===== src/rtl/button_conditioner_if.sv =====
`default_nettype none
// ============================================================================
// Module      : button_conditioner_if
// Description : Raw button/switch inputs and conditioned command outputs.
// Revision    : 1.0 - initial release
// ============================================================================
interface button_conditioner_if;
    logic btn_left;
    logic btn_right;
    logic btn_up;
    logic sw_stop;
    logic rpt_en;
    logic left;
    logic right;
    logic up;
    logic stop;

    modport master (
        output btn_left, btn_right, btn_up, sw_stop, rpt_en,
        input  left, right, up, stop
    );

    modport slave (
        input  btn_left, btn_right, btn_up, sw_stop, rpt_en,
        output left, right, up, stop
    );
endinterface
`default_nettype wire


===== src/rtl/button_conditioner.sv =====
`default_nettype none
// ============================================================================
// Module      : button_conditioner
// Description : Synchronise, debounce and pulse-encode push buttons, with
//               auto-repeat on up and a debounced run/enable switch.
// Revision    : 1.0 - initial release
// ============================================================================
module button_conditioner #(
    parameter int DEBOUNCE_CYCLES = 500000,
    parameter int REPEAT_DELAY    = 25000000,
    parameter int REPEAT_PERIOD   = 10000000
) (
    input  logic                   clk,
    input  logic                   reset,
    button_conditioner_if.slave    bus
);

    localparam int c_NUM_IN    = 4;
    localparam int c_IDX_LEFT  = 0;
    localparam int c_IDX_RIGHT = 1;
    localparam int c_IDX_UP    = 2;
    localparam int c_IDX_STOP  = 3;

    localparam int c_CNT_W  = $clog2(DEBOUNCE_CYCLES);
    localparam int c_HOLD_MAX = (REPEAT_DELAY > REPEAT_PERIOD) ? REPEAT_DELAY : REPEAT_PERIOD;
    localparam int c_HOLD_W = $clog2(c_HOLD_MAX);

    localparam logic [c_CNT_W-1:0]  c_DB_LAST     = c_CNT_W'(DEBOUNCE_CYCLES - 1);
    localparam logic [c_HOLD_W-1:0] c_DELAY_LAST  = c_HOLD_W'(REPEAT_DELAY - 1);
    localparam logic [c_HOLD_W-1:0] c_PERIOD_LAST = c_HOLD_W'(REPEAT_PERIOD - 1);

    typedef enum logic [0:0] {
        RPT_DELAY  = 1'b0,
        RPT_PERIOD = 1'b1
    } rpt_state_t;

    logic [c_NUM_IN-1:0] raw;
    logic [c_NUM_IN-1:0] stable_cur;
    logic [c_NUM_IN-1:0] stable_nxt;
    logic [c_NUM_IN-1:0] rise;

    assign raw = {bus.sw_stop, bus.btn_up, bus.btn_right, bus.btn_left};

    generate
        for (genvar gi = 0; gi < c_NUM_IN; gi++) begin : g_input
            logic               s1_q, s1_d;
            logic               s2_q, s2_d;
            logic               stable_q, stable_d;
            logic [c_CNT_W-1:0] cnt_q, cnt_d;

            always_comb begin
                s1_d     = raw[gi];
                s2_d     = s1_q;
                stable_d = stable_q;
                cnt_d    = '0;
                // Accept the new level only after DEBOUNCE_CYCLES consecutive mismatches.
                if (s2_q != stable_q) begin
                    if (cnt_q == c_DB_LAST) begin
                        stable_d = s2_q;
                    end else begin
                        cnt_d = cnt_q + 1'b1;
                    end
                end
            end

            always_ff @(posedge clk) begin
                if (reset) begin
                    s1_q     <= 1'b0;
                    s2_q     <= 1'b0;
                    stable_q <= 1'b0;
                    cnt_q    <= '0;
                end else begin
                    s1_q     <= s1_d;
                    s2_q     <= s2_d;
                    stable_q <= stable_d;
                    cnt_q    <= cnt_d;
                end
            end

            assign stable_cur[gi] = stable_q;
            assign stable_nxt[gi] = stable_d;
        end
    endgenerate

    rpt_state_t          rpt_state_q, rpt_state_d;
    logic [c_HOLD_W-1:0] hold_q, hold_d;
    logic                rpt_fire;
    logic                run;
    logic                left_q, left_d;
    logic                right_q, right_d;
    logic                up_q, up_d;
    logic                stop_q, stop_d;

    always_comb begin
        rise        = stable_nxt & ~stable_cur;
        run         = stable_nxt[c_IDX_STOP];
        hold_d      = hold_q;
        rpt_state_d = rpt_state_q;
        rpt_fire    = 1'b0;

        // Hold timing runs regardless of stop; only the emitted pulses are gated.
        if (rise[c_IDX_UP]) begin
            hold_d      = '0;
            rpt_state_d = RPT_DELAY;
        end else if (stable_nxt[c_IDX_UP] && bus.rpt_en) begin
            if ((rpt_state_q == RPT_DELAY  && hold_q == c_DELAY_LAST) ||
                (rpt_state_q == RPT_PERIOD && hold_q == c_PERIOD_LAST)) begin
                rpt_fire    = 1'b1;
                hold_d      = '0;
                rpt_state_d = RPT_PERIOD;
            end else begin
                hold_d = hold_q + 1'b1;
            end
        end else begin
            hold_d      = '0;
            rpt_state_d = RPT_DELAY;
        end

        left_d  = run & rise[c_IDX_LEFT]  & ~rise[c_IDX_RIGHT];
        right_d = run & rise[c_IDX_RIGHT] & ~rise[c_IDX_LEFT];
        up_d    = run & (rise[c_IDX_UP] | rpt_fire);
        stop_d  = stable_nxt[c_IDX_STOP];
    end

    always_ff @(posedge clk) begin
        if (reset) begin
            rpt_state_q <= RPT_DELAY;
            hold_q      <= '0;
            left_q      <= 1'b0;
            right_q     <= 1'b0;
            up_q        <= 1'b0;
            stop_q      <= 1'b0;
        end else begin
            rpt_state_q <= rpt_state_d;
            hold_q      <= hold_d;
            left_q      <= left_d;
            right_q     <= right_d;
            up_q        <= up_d;
            stop_q      <= stop_d;
        end
    end

    assign bus.left  = left_q;
    assign bus.right = right_q;
    assign bus.up    = up_q;
    assign bus.stop  = stop_q;

endmodule
`default_nettype wire


===== src/flat_wrapper.sv =====
// flat-port wrapper written by rule: the top's interface ports become plain ports
module button_conditioner_flat 
#(
    parameter int DEBOUNCE_CYCLES = 500000,
    parameter int REPEAT_DELAY    = 25000000,
    parameter int REPEAT_PERIOD   = 10000000
)
  (clk, reset, bus_btn_left, bus_btn_right, bus_btn_up, bus_sw_stop, bus_rpt_en, bus_left, bus_right, bus_up, bus_stop);
  button_conditioner_if bus_i ();
  input  logic clk;
  input  logic reset;
  input wire logic [$bits(bus_i.btn_left)-1:0] bus_btn_left;
  input wire logic [$bits(bus_i.btn_right)-1:0] bus_btn_right;
  input wire logic [$bits(bus_i.btn_up)-1:0] bus_btn_up;
  input wire logic [$bits(bus_i.sw_stop)-1:0] bus_sw_stop;
  input wire logic [$bits(bus_i.rpt_en)-1:0] bus_rpt_en;
  output wire logic [$bits(bus_i.left)-1:0] bus_left;
  output wire logic [$bits(bus_i.right)-1:0] bus_right;
  output wire logic [$bits(bus_i.up)-1:0] bus_up;
  output wire logic [$bits(bus_i.stop)-1:0] bus_stop;
  assign bus_i.btn_left = bus_btn_left;
  assign bus_i.btn_right = bus_btn_right;
  assign bus_i.btn_up = bus_btn_up;
  assign bus_i.sw_stop = bus_sw_stop;
  assign bus_i.rpt_en = bus_rpt_en;
  assign bus_left = bus_i.left;
  assign bus_right = bus_i.right;
  assign bus_up = bus_i.up;
  assign bus_stop = bus_i.stop;
  button_conditioner #(.DEBOUNCE_CYCLES(DEBOUNCE_CYCLES), .REPEAT_DELAY(REPEAT_DELAY), .REPEAT_PERIOD(REPEAT_PERIOD)) u_core (.clk(clk), .reset(reset), .bus(bus_i));
endmodule

===== config.mk =====
export PLATFORM = asap7
export DESIGN_NAME = button_conditioner_flat
export DESIGN_NICKNAME = d
export VERILOG_FILES = /design/src/rtl/button_conditioner_if.sv /design/src/rtl/button_conditioner.sv /design/src/flat_wrapper.sv
export SDC_FILE = /design/constraint.sdc
export NUM_CORES = 1
export LEC_CHECK = 0
export BUFFER_PORTS_ARGS = -buffer_cell BUFx3_ASAP7_75t_R
export CAP_MARGIN = 20
export CORE_ASPECT_RATIO = 1.2
export CORE_UTILIZATION = 50
export CORNER = WC
export DETAILED_ROUTE_END_ITERATION = 8
export GPL_ROUTABILITY_DRIVEN = 1
export PLACE_DENSITY = 0.68
export SYNTH_ARGS = -nofsm -noshare
export SYNTH_HDL_FRONTEND = slang
export SYNTH_SLANG_ARGS = --single-unit

===== constraint.sdc =====
# times in ps, capacitances in fF
create_clock -name clk -period 1580 [get_ports clk]
set_input_delay 79 -clock clk [delete_from_list [all_inputs] [get_ports clk]]
set_output_delay 79 -clock clk [all_outputs]
set_load 5 [all_outputs]

==> impl_metrics.json, run 1 <==
{
  "cp_data_required_time_ps": 1677,
  "synth_top_area_cell": "DFFHQNx1",
  "worstRegToRegCells": 6,
  "cts_buffer_depth": 2,
  "p_int_mw": 0.120,
  "r2r_end": "u_core.hold_q[21]",
  "crit_start": "u_core.hold_q[0]",
  "h-tree-depth": 4,
  "ioPinCount": 11,
  "start_util_pct": 51.1,
  "pwr-share-comb_pct": 1.5,
  "grt_max_degree": 20,
  "status": "finished, final reports clean",
  "worstHoldStart": "reset",
  "maxSlewHeadroom_pct": 34.7,
  "drt-initial-drc-count": 74,
  "min_to": "u_core.g_input[3].s2_q",
  "p_total_mw": 0.148,
  "ant_nets": 0,
  "cp_slowest_cell": "DFFHQNx1",
  "slew_viol_final": 0,
  "yosys_most_used_dff": "DFFHQNx1",
  "synthesis.nets": 532,
  "clkPwrFrac_pct": 51.1,
  "arrival_ps": 675,
  "drive_gt1_share_pct": 24.0,
  "critPathCaptureType": "flop",
  "drc_errors": 0,
  "ys_ff_latch": 117,
  "pwr-share-seq_pct": 47.4,
  "die_w_microns": 13.0,
  "worstHoldPathType": "in -> reg",
  "routedWlPerCell_microns": 1.50,
  "clock_latency_ps": 120,
  "cts_setup_buffers": 0,
  "rr_startpoint": "u_core.hold_q[0]",
  "worstSetupPathType": "reg -> reg",
  "cts_made_buffers": 17,
  "dp.cells": 615,
  "synth_top_area_share_pct": 47.2,
  "grt_use_total_pct": 6.46,
  "async_flop_share_pct": 0,
  "drtPass1Iterations": 4,
  "final.setup_skew_ps": 7.62,
  "r2r_slack_ps": 1002,
  "grt_pass1_vias": 4149,
  "finalSetupViolCount": 0,
  "cap_violations": 0,
  "period_share_pct": 36.6,
  "switching_share_pct": 18.1,
  "setup_tns_ps": 0,
  "path_max_fanout": 8,
  "syn-cell-area_sq_um": 72.2,
  "grt-ovfl-total": 0,
  "worst_slew_pin_slew_ps": 209,
  "clkSlewWorstSetupHoldPaths_ps": 20,
  "cpPeakStageDelay_ps": 104,
  "synth_warnings": 1,
  "ys_types": 26,
  "fin_cells": 650,
  "leakage_nw": 1010,
  "fin_nets": 550,
  "ys_seq_area_share_pct": 47.2,
  "ys_top_cells_by_count": "117 x DFFHQNx1, 84 x AND3x1, 59 x NAND2x1",
  "hold_depth": 3,
  "p_switching_mw": 0.0268,
  "rsz0062_at_grt": "no",
  "hold_viol": 0,
  "fillCellCount": 711,
  "critPathLaunchType": "flop",
  "dpl.hpwl_microns": 690,
  "grt_pass1_wl_mm": 1.68,
  "core_sq_um": 141,
  "routed_wl_microns": 975,
  "antenna_cells": 0,
  "syn_avg_cell_area_sq_um": 0.138,
  "fmax_mhz": 1730,
  "cts_tree": "done",
  "synth_cells": 525,
  "dp_slack_ps": 1007,
  "fp-row-count": 48,
  "yosysMostFrequentCell": "DFFHQNx1",
  "crit_top_cell": "OR4x1",
  "peakVddDrop_mv": 1.11,
  "die-area_sq_um": 197,
  "ys_top_cells_by_area": "DFFHQNx1 47%, AND3x1 10%, NAND2x1 7.1%, XOR2x2 4.4%, OR3x1 4.4%",
  "syn_to_final_growth_pct": 10.8,
  "finalCriticalPeriod_ps": 578,
  "vias": 4283,
  "port_buffers": 10,
  "crit_chain": "OR4x1, OR4x1, OR4x1, OR4x1, XOR2x2, AND2x2",
  "cts.sinks": 117,
  "chipHeight_microns": 15.2,
  "p_per_area_nw_per_um2": 1850,
  "vias_per_cell": 6.59,
  "cts_root_buf": "BUFx4",
  "place.gp.congestion": 0.500,
  "layout_setup_ws_ps": 1002
}
[critical path: cells and delay by family (launching register included)]
family           cells  cell delay, ps
AND/OR/NAND/NOR      5             394
XOR/XNOR             1              56
flip-flops           1             104
[metal layers]
layer	wire length, microns	vias to the layer above	global-route usage [%]
M7	0	-	0
M6	0	0	0
M5	29	0	2.89
M4	46	23	2.23
M3	487	126	12.8
M2	411	2293	13.7
M1	-	1841	-
[sequential cells by signal, indices dropped and copies added, names as in the netlist]
name	count
u_core.g_input.cnt_q	76
u_core.hold_q	25
u_core.g_input.s1_q	4
u_core.g_input.s2_q	4
u_core.g_input.stable_q	4
u_core.bus.left	1
u_core.bus.right	1
u_core.bus.up	1
u_core.rpt_state_q	1
[metrics by stage]
stage               utilization, %  hold WS (ps)  area, sq um
global placement              52.7          71.9         74.6
global route                  56.6          4.43         80.0
finish                        56.6          11.3         80.0
floorplan                        -          71.6         72.2
CTS                           56.6          8.35         80.0
detailed placement            52.7          72.5         74.6
[power groups by stage]
| stage | clock network [mW] | logic (mW) | registers (mW) |
|---|---|---|---|
| 5_1_grt | 0.0794 | 0.00231 | 0.0700 |
| 3_5_place_dp | 0 | 0.00206 | 0.0723 |
| 6_report | 0.0757 | 0.00222 | 0.0701 |
| 4_1_cts | 0.0766 | 0.00224 | 0.0701 |
| 2_1_floorplan | 0 | 0.00175 | 0.0722 |
| 3_3_place_gp | 0 | 0.00206 | 0.0723 |
[repair_timing]
action                    CTS  global route
hold endpoints to repair    8             0
hold buffers                5             0
resized for setup           0             0
[worst max path at each step]
stage,end,slack [ps],depth (start not counted)
3_3_place_gp,u_core.hold_q[21],1016,6
5_1_grt,u_core.hold_q[21],989,6
6_report,u_core.hold_q[21],1002,6
2_1_floorplan,u_core.hold_q[22],1022,9
4_1_cts,u_core.hold_q[21],1006,6
3_5_place_dp,u_core.hold_q[21],1007,6
[cells by family after synthesis]
family,synth area share [%]
AO/OA/AOI/OAI,4.68
XOR/XNOR,6.02
buffers and inverters,4.04
flip-flops,47.2
AND/OR/NAND/NOR,38.0
[cell usage in the layout (no fill, tap or decap)]
cell type  instances
OR3x1             36
BUFx2              8
OR2x2             27
OA33x2             1
AND4x1            12
NOR3x1             2
NAND2x1           59
AND5x1             5
DFFHQNx1         117
OR5x1             10
BUFx10            20
INVx1             36
OR4x1             23
BUFx3             10
BUFx4f             6
AND2x4             1
AO21x1             1
NAND3x1            1
OAI21x1           20
AND2x2            29
BUFx4              1
OA211x2            4
XOR2x2            20
NOR2x1            11
XNOR2x2            6
XNOR2x1            1
AOI21x1            3
AND3x1            84
[layout make-up]
type	instances	area [sq um]	share of cell area, %
clock buffers	30	5.10	6.38
multi-input cells	356	35.2	44.0
well taps	96	2.80	3.50
repair buffers	15	1.24	1.55
flip-flops and latches	117	34.1	42.6
inverters	36	1.57	1.97
No activity file was read; power rests on OpenSTA's default activity.
==> run 2, diff against run 1 <==
--- a/config.mk
+++ b/config.mk
@@ -12,7 +12,7 @@
 export CORNER = WC
 export DETAILED_ROUTE_END_ITERATION = 8
 export GPL_ROUTABILITY_DRIVEN = 1
-export PLACE_DENSITY = 0.68
+export PLACE_DENSITY = 0.71
 export SYNTH_ARGS = -nofsm -noshare
 export SYNTH_HDL_FRONTEND = slang
 export SYNTH_SLANG_ARGS = --single-unit
==> constraint.sdc (replaced) <==
# times in ps, capacitances in fF
create_clock -name clk -period 530 [get_ports clk]
set_input_delay 26.5 -clock clk [delete_from_list [all_inputs] [get_ports clk]]
set_output_delay 26.5 -clock clk [all_outputs]
set_load 5 [all_outputs]
==> run 2 against run 1 <==
- highest routed layer unchanged
- non-clock buffer count increased by 46
- worst setup slack worse by 980 ps
- critical endpoint unchanged
- first-iteration DRC count rose by 57%
- flip-flop and latch count did not move
- clock power rose to 3.0 times the previous value
- register-to-register slack lost 980 ps
- largest power group unchanged
- fmax up 13%
- cell area rose by 4.3%
==> impl_metrics.json, run 2 (same netlist as run 1, synthesis figures left out) <==
{
  "path_max_fanout": 6,
  "die_w_microns": 13.0,
  "grt_use_total_pct": 7.16,
  "fin_cells": 696,
  "largest_reg_flops": 76,
  "die-area_sq_um": 197,
  "cts_buffer_depth": 2,
  "clock_latency_ps": 122,
  "fillCellCount": 699,
  "regMostFlops": "u_core.g_input.cnt_q",
  "peakVddDrop_mv": 3.16,
  "grt-ovfl-total": 0,
  "cts_made_buffers": 17,
  "layout_commonest_cell": "DFFHQNx1",
  "setup_tns_ps": 0,
  "chipHeight_microns": 15.2,
  "worst_slew_pin_slew_ps": 207,
  "slew_viol_final": 0,
  "p_total_mw": 0.445,
  "clkSlewWorstSetupHoldPaths_ps": 20,
  "critPathLaunchType": "flop",
  "start_util_pct": 51.1,
  "cp_data_required_time_ps": 629,
  "rsz0062_at_grt": "no",
  "dp.cells": 649,
  "core_sq_um": 141,
  "routed_wl_mm": 1.07,
  "grt_max_degree": 20,
  "maxSlewHeadroom_pct": 35.4,
  "syn_to_final_growth_pct": 15.6,
  "dpl.hpwl_microns": 764,
  "hold_ws_ps": 13.1,
  "drt-initial-drc-count": 116,
  "worstHoldPathType": "in -> reg",
  "worstSetupPathType": "reg -> reg",
  "cap_violations": 0,
  "p_per_area_nw_per_um2": 5330,
  "cts.sinks": 117,
  "period_share_pct": 96.6,
  "cts_tree": "done",
  "ioPinCount": 11,
  "cts_setup_buffers": 0,
  "finalSetupViolCount": 0,
  "fmax_mhz": 1950,
  "drc_errors": 0,
  "routedWlPerCell_microns": 1.53,
  "arrival_ps": 611,
  "drive_gt1_share_pct": 29.8,
  "critPathCaptureType": "flop",
  "fin_nets": 596,
  "vias": 4625,
  "hold_viol": 0,
  "final_core_util_pct": 59.1,
  "place.gp.congestion": 0.518,
  "antenna_cells": 0,
  "status": "finished, final reports clean",
  "cts_root_buf": "BUFx4",
  "reg_top3": "u_core.g_input.cnt_q (76), u_core.hold_q (25)",
  "layout_common_cells": "117 x DFFHQNx1, 84 x AND3x1, 59 x NAND2x1, 55 x BUFx2",
  "h-tree-depth": 4,
  "drtPass1Iterations": 4,
  "grt_pass1_vias": 4480,
  "leakage_nw": 1080,
  "vias_per_cell": 6.65,
  "finalCriticalPeriod_ps": 512,
  "grt_pass1_wl_mm": 1.86,
  "fp-row-count": 48,
  "ant_nets": 0,
  "final.setup_skew_ps": 7.64,
  "port_buffers": 10
}
-- run 2: worst max-delay path: stages, from the launching register on --
cell      delay (ps)
DFFHQNx1          94
OR4x1             82
OR4x1             69
OR4x1             86
OR4x1             76
XOR2x2            54
AND2x2            28
-- run 2: worst paths after layout --
check	from	to	slack [ps]	cells past startpoint
worst max-delay path	u_core.hold_q[2]	u_core.hold_q[21]	18	6
worst min-delay path	reset	u_core.g_input[2].s2_q	13	5
worst min register to register	u_core.g_input[2].s1_q	u_core.g_input[2].s2_q	65	1
worst max register to register	u_core.hold_q[2]	u_core.hold_q[21]	18	6
-- run 2: cell type report --
type                            count  area (sq um)  share of cell area (%)
Clock buffer                       30          5.19                    6.22
Inverter                           36          1.57                    1.89
Multi-Input combinational cell    356          35.2                    42.2
Sequential cell                   117          34.1                    40.9
Tap cell                           96          2.80                    3.35
Timing Repair Buffer               61          4.61                    5.52
-- run 2: what timing repair did --
| item | 4_1_cts | 5_1_grt |
|---|---|---|
| resized for setup | 0 | 0 |
| hold endpoints to repair | 9 | 0 |
| hold buffers | 17 | 0 |
-- run 2: routing by layer --
| layer | track usage (%) | vias to the layer above | part of all wire (%) | routed length (microns) |
|---|---|---|---|---|
| M3 | 14.7 | 134 | 52 | 555 |
| M4 | 2.56 | 25 | 4.7 | 50 |
| M1 | - | 1933 | - | - |
| M5 | 2.68 | 0 | 2.3 | 25 |
| M2 | 15.0 | 2533 | 41 | 434 |
| M6 | 0 | 0 | 0 | 0 |
| M7 | 0 | - | 0 | 0 |
-- run 2: where the power goes --
group / switching, mW / internal, mW
Combinational: 0.00302 / 0.00348
Sequential: 0.000498 / 0.207
Clock: 0.0763 / 0.153
-- run 2: per-stage QoR --
stage / worst slack [ps] / area, sq um
5_1_grt: 9.02 / 83.5
4_1_cts: 23.3 / 83.5
3_3_place_gp: 30.8 / 77.1
3_5_place_dp: 24.9 / 77.1
6_report: 17.9 / 83.5
2_1_floorplan: -23.6 / 72.3
==> run 3, diff against run 2 <==
--- a/config.mk
+++ b/config.mk
@@ -8,11 +8,10 @@
 export BUFFER_PORTS_ARGS = -buffer_cell BUFx3_ASAP7_75t_R
 export CAP_MARGIN = 20
 export CORE_ASPECT_RATIO = 1.2
-export CORE_UTILIZATION = 50
+export CORE_UTILIZATION = 26
 export CORNER = WC
 export DETAILED_ROUTE_END_ITERATION = 8
 export GPL_ROUTABILITY_DRIVEN = 1
-export PLACE_DENSITY = 0.71
 export SYNTH_ARGS = -nofsm -noshare
 export SYNTH_HDL_FRONTEND = slang
 export SYNTH_SLANG_ARGS = --single-unit
==> run 3 against run 2 <==
- combinational power shrank 3%
- clock skew grew 0.48 ps
- sequential power about the same
- sequential share of layout area decreased by 0.79 points
- global-route usage down 3.3 points
- non-clock buffer count did not move
- utilization fell by 28 points
- first-iteration DRC count increased by 8.6%
- largest power group unchanged
==> impl_metrics.json, run 3 (same netlist as run 1, synthesis figures left out) <==
{
  "status": "finished, final reports clean",
  "fmax_mhz": 1980,
  "start_util_pct": 26.3,
  "die_w_microns": 17.2,
  "drt-initial-drc-count": 126,
  "core_sq_um": 274,
  "place.gp.congestion": 0.541,
  "antenna_cells": 0,
  "cts_tree": "done",
  "worstHoldPathType": "in -> reg",
  "h-tree-depth": 4,
  "worstSetupPathType": "reg -> reg",
  "clkSlewWorstSetupHoldPaths_ps": 22,
  "dpl.hpwl_microns": 713,
  "cts_root_buf": "BUFx4",
  "grt_pass1_wl_mm": 1.80,
  "worst_slew_pin_slew_ps": 206,
  "slew_viol_final": 0,
  "cpPeakStageDelay_ps": 92,
  "layout_commonest_cell": "DFFHQNx1",
  "drc_errors": 0,
  "cap_violations": 0,
  "peakVddDrop_mv": 1.85,
  "clock_latency_ps": 121,
  "cts_buffer_depth": 2,
  "arrival_ps": 601,
  "ant_nets": 0,
  "finalCriticalPeriod_ps": 506,
  "cp_data_required_time_ps": 626,
  "die-area_sq_um": 349,
  "routed_wl_mm": 1.03,
  "critPathLaunchType": "flop",
  "grt_pass1_vias": 4312,
  "pwr-share-comb_pct": 1.5,
  "fin_nets": 596,
  "hold_viol": 0,
  "port_buffers": 10,
  "cts.sinks": 117,
  "grt_use_total_pct": 3.85,
  "routedWlPerCell_microns": 1.40,
  "path_max_fanout": 4,
  "crit_top_cell": "OR5x1",
  "rsz0062_at_grt": "no",
  "finalSetupViolCount": 0,
  "drtPass1Iterations": 4,
  "drive_gt1_share_pct": 30.1,
  "reg_top3": "u_core.g_input.cnt_q (76), u_core.hold_q (25)",
  "cts_resized": 0,
  "path_buf_inv": 1,
  "critPathCaptureType": "flop",
  "largest_reg_flops": 76,
  "layout_common_cells": "117 x DFFHQNx1, 84 x AND3x1, 59 x NAND2x1, 53 x BUFx2",
  "cp_slowest_cell": "DFFHQNx1",
  "cpLargestDelayFamily": "simple AND/OR/NAND/NOR gates",
  "setup_tns_ps": 0,
  "crit_chain": "OR5x1, OR4x1, OR5x1, BUFx2, OR3x1, NAND2x1, AND3x1",
  "p_per_area_nw_per_um2": 5470,
  "grt-ovfl-total": 0,
  "cts_made_buffers": 17,
  "p_switching_mw": 0.0914,
  "hold_ws_ps": 8.32,
  "vias": 4389,
  "maxSlewHeadroom_pct": 35.6,
  "switching_share_pct": 19.6,
  "pwr-share-seq_pct": 44.6,
  "chipHeight_microns": 20.3,
  "regMostFlops": "u_core.g_input.cnt_q",
  "period_share_pct": 95.4,
  "clkPwrFrac_pct": 53.9,
  "p_int_mw": 0.373,
  "grt_max_degree": 20,
  "final_core_util_pct": 31.0,
  "syn_to_final_growth_pct": 17.9,
  "fp-row-count": 67,
  "leakage_nw": 1090,
  "ioPinCount": 11,
  "vias_per_cell": 5.96,
  "final.setup_skew_ps": 8.12
}
==> run 3: cell types whose count changed in the layout (fill, tap and decap cells not counted) <==
cell / change
BUFx10: -3
BUFx24: +2
INVx3: +3
BUFx2: -2
INVx5: +4
BUFx4f: -1
BUFx3: -1
==> run 3: tightest hold or removal path, stage by stage <==
cell and delay [ps]:
BUFx2 19, BUFx2 23, BUFx3 29, BUFx2 36
NOR2x1 16
==> run 3: path summary, 6_finish.rpt <==
kind / start / end / slack [ps] / cells past startpoint
max: u_core.g_input[3].cnt_q[2] / u_core.g_input[3].cnt_q[17] / 24 / 7
min: reset / u_core.g_input[0].s2_q / 8 / 5
max reg2reg: u_core.g_input[3].cnt_q[2] / u_core.g_input[3].cnt_q[17] / 24 / 7
min reg2reg: u_core.g_input[2].s1_q / u_core.g_input[2].s2_q / 69 / 1
==> run 3: metrics by stage <==
stage | worst slack, ps | cell area (sq um) | instances | total power [mW]
finish | 24.4 | 85.1 | 736 | 0.466
global route | 13.6 | 85.1 | 736 | 0.477
CTS | 28.0 | 85.1 | 736 | 0.469
detailed placement | 30.7 | 78.1 | 687 | 0.220
global placement | 33.3 | 78.1 | 687 | 0.220
floorplan | -23.6 | 72.3 | 525 | 0.219
==> run 3: routing by layer <==
metal  global-route usage, %  part of all wire [%]  wire, microns
M7                         0                     0              0
M6                         0                     0              0
M4                      1.45                   4.9             51
M3                      7.54                    48            495
M5                      1.32                   2.0             21
M2                      8.48                    45            465
==> run 3: final cells by class <==
cell class	count	area [sq um]
fill	1240	189
multi-input combinational	356	35.2
sequential	117	34.1
clock buffer	25	5.12
timing repair buffer	61	4.59
tap	134	3.91
inverter	36	1.57
clock inverter	7	0.627
==> run 3: power by group through the flow <==
stage,sequential (mW),clock (mW),combinational [mW]
2_1_floorplan,0.215,0,0.00399
3_3_place_gp,0.215,0,0.00543
3_5_place_dp,0.215,0,0.00544
4_1_cts,0.208,0.254,0.00706
5_1_grt,0.208,0.262,0.00740
6_report,0.208,0.251,0.00699
==> run 3: timing repair <==
| action | CTS | global route |
|---|---|---|
| setup buffers | 0 | 0 |
| hold buffers | 17 | 0 |
| endpoints found under the hold margin | 9 | 0 |
| setup endpoints to repair | 0 | 0 |
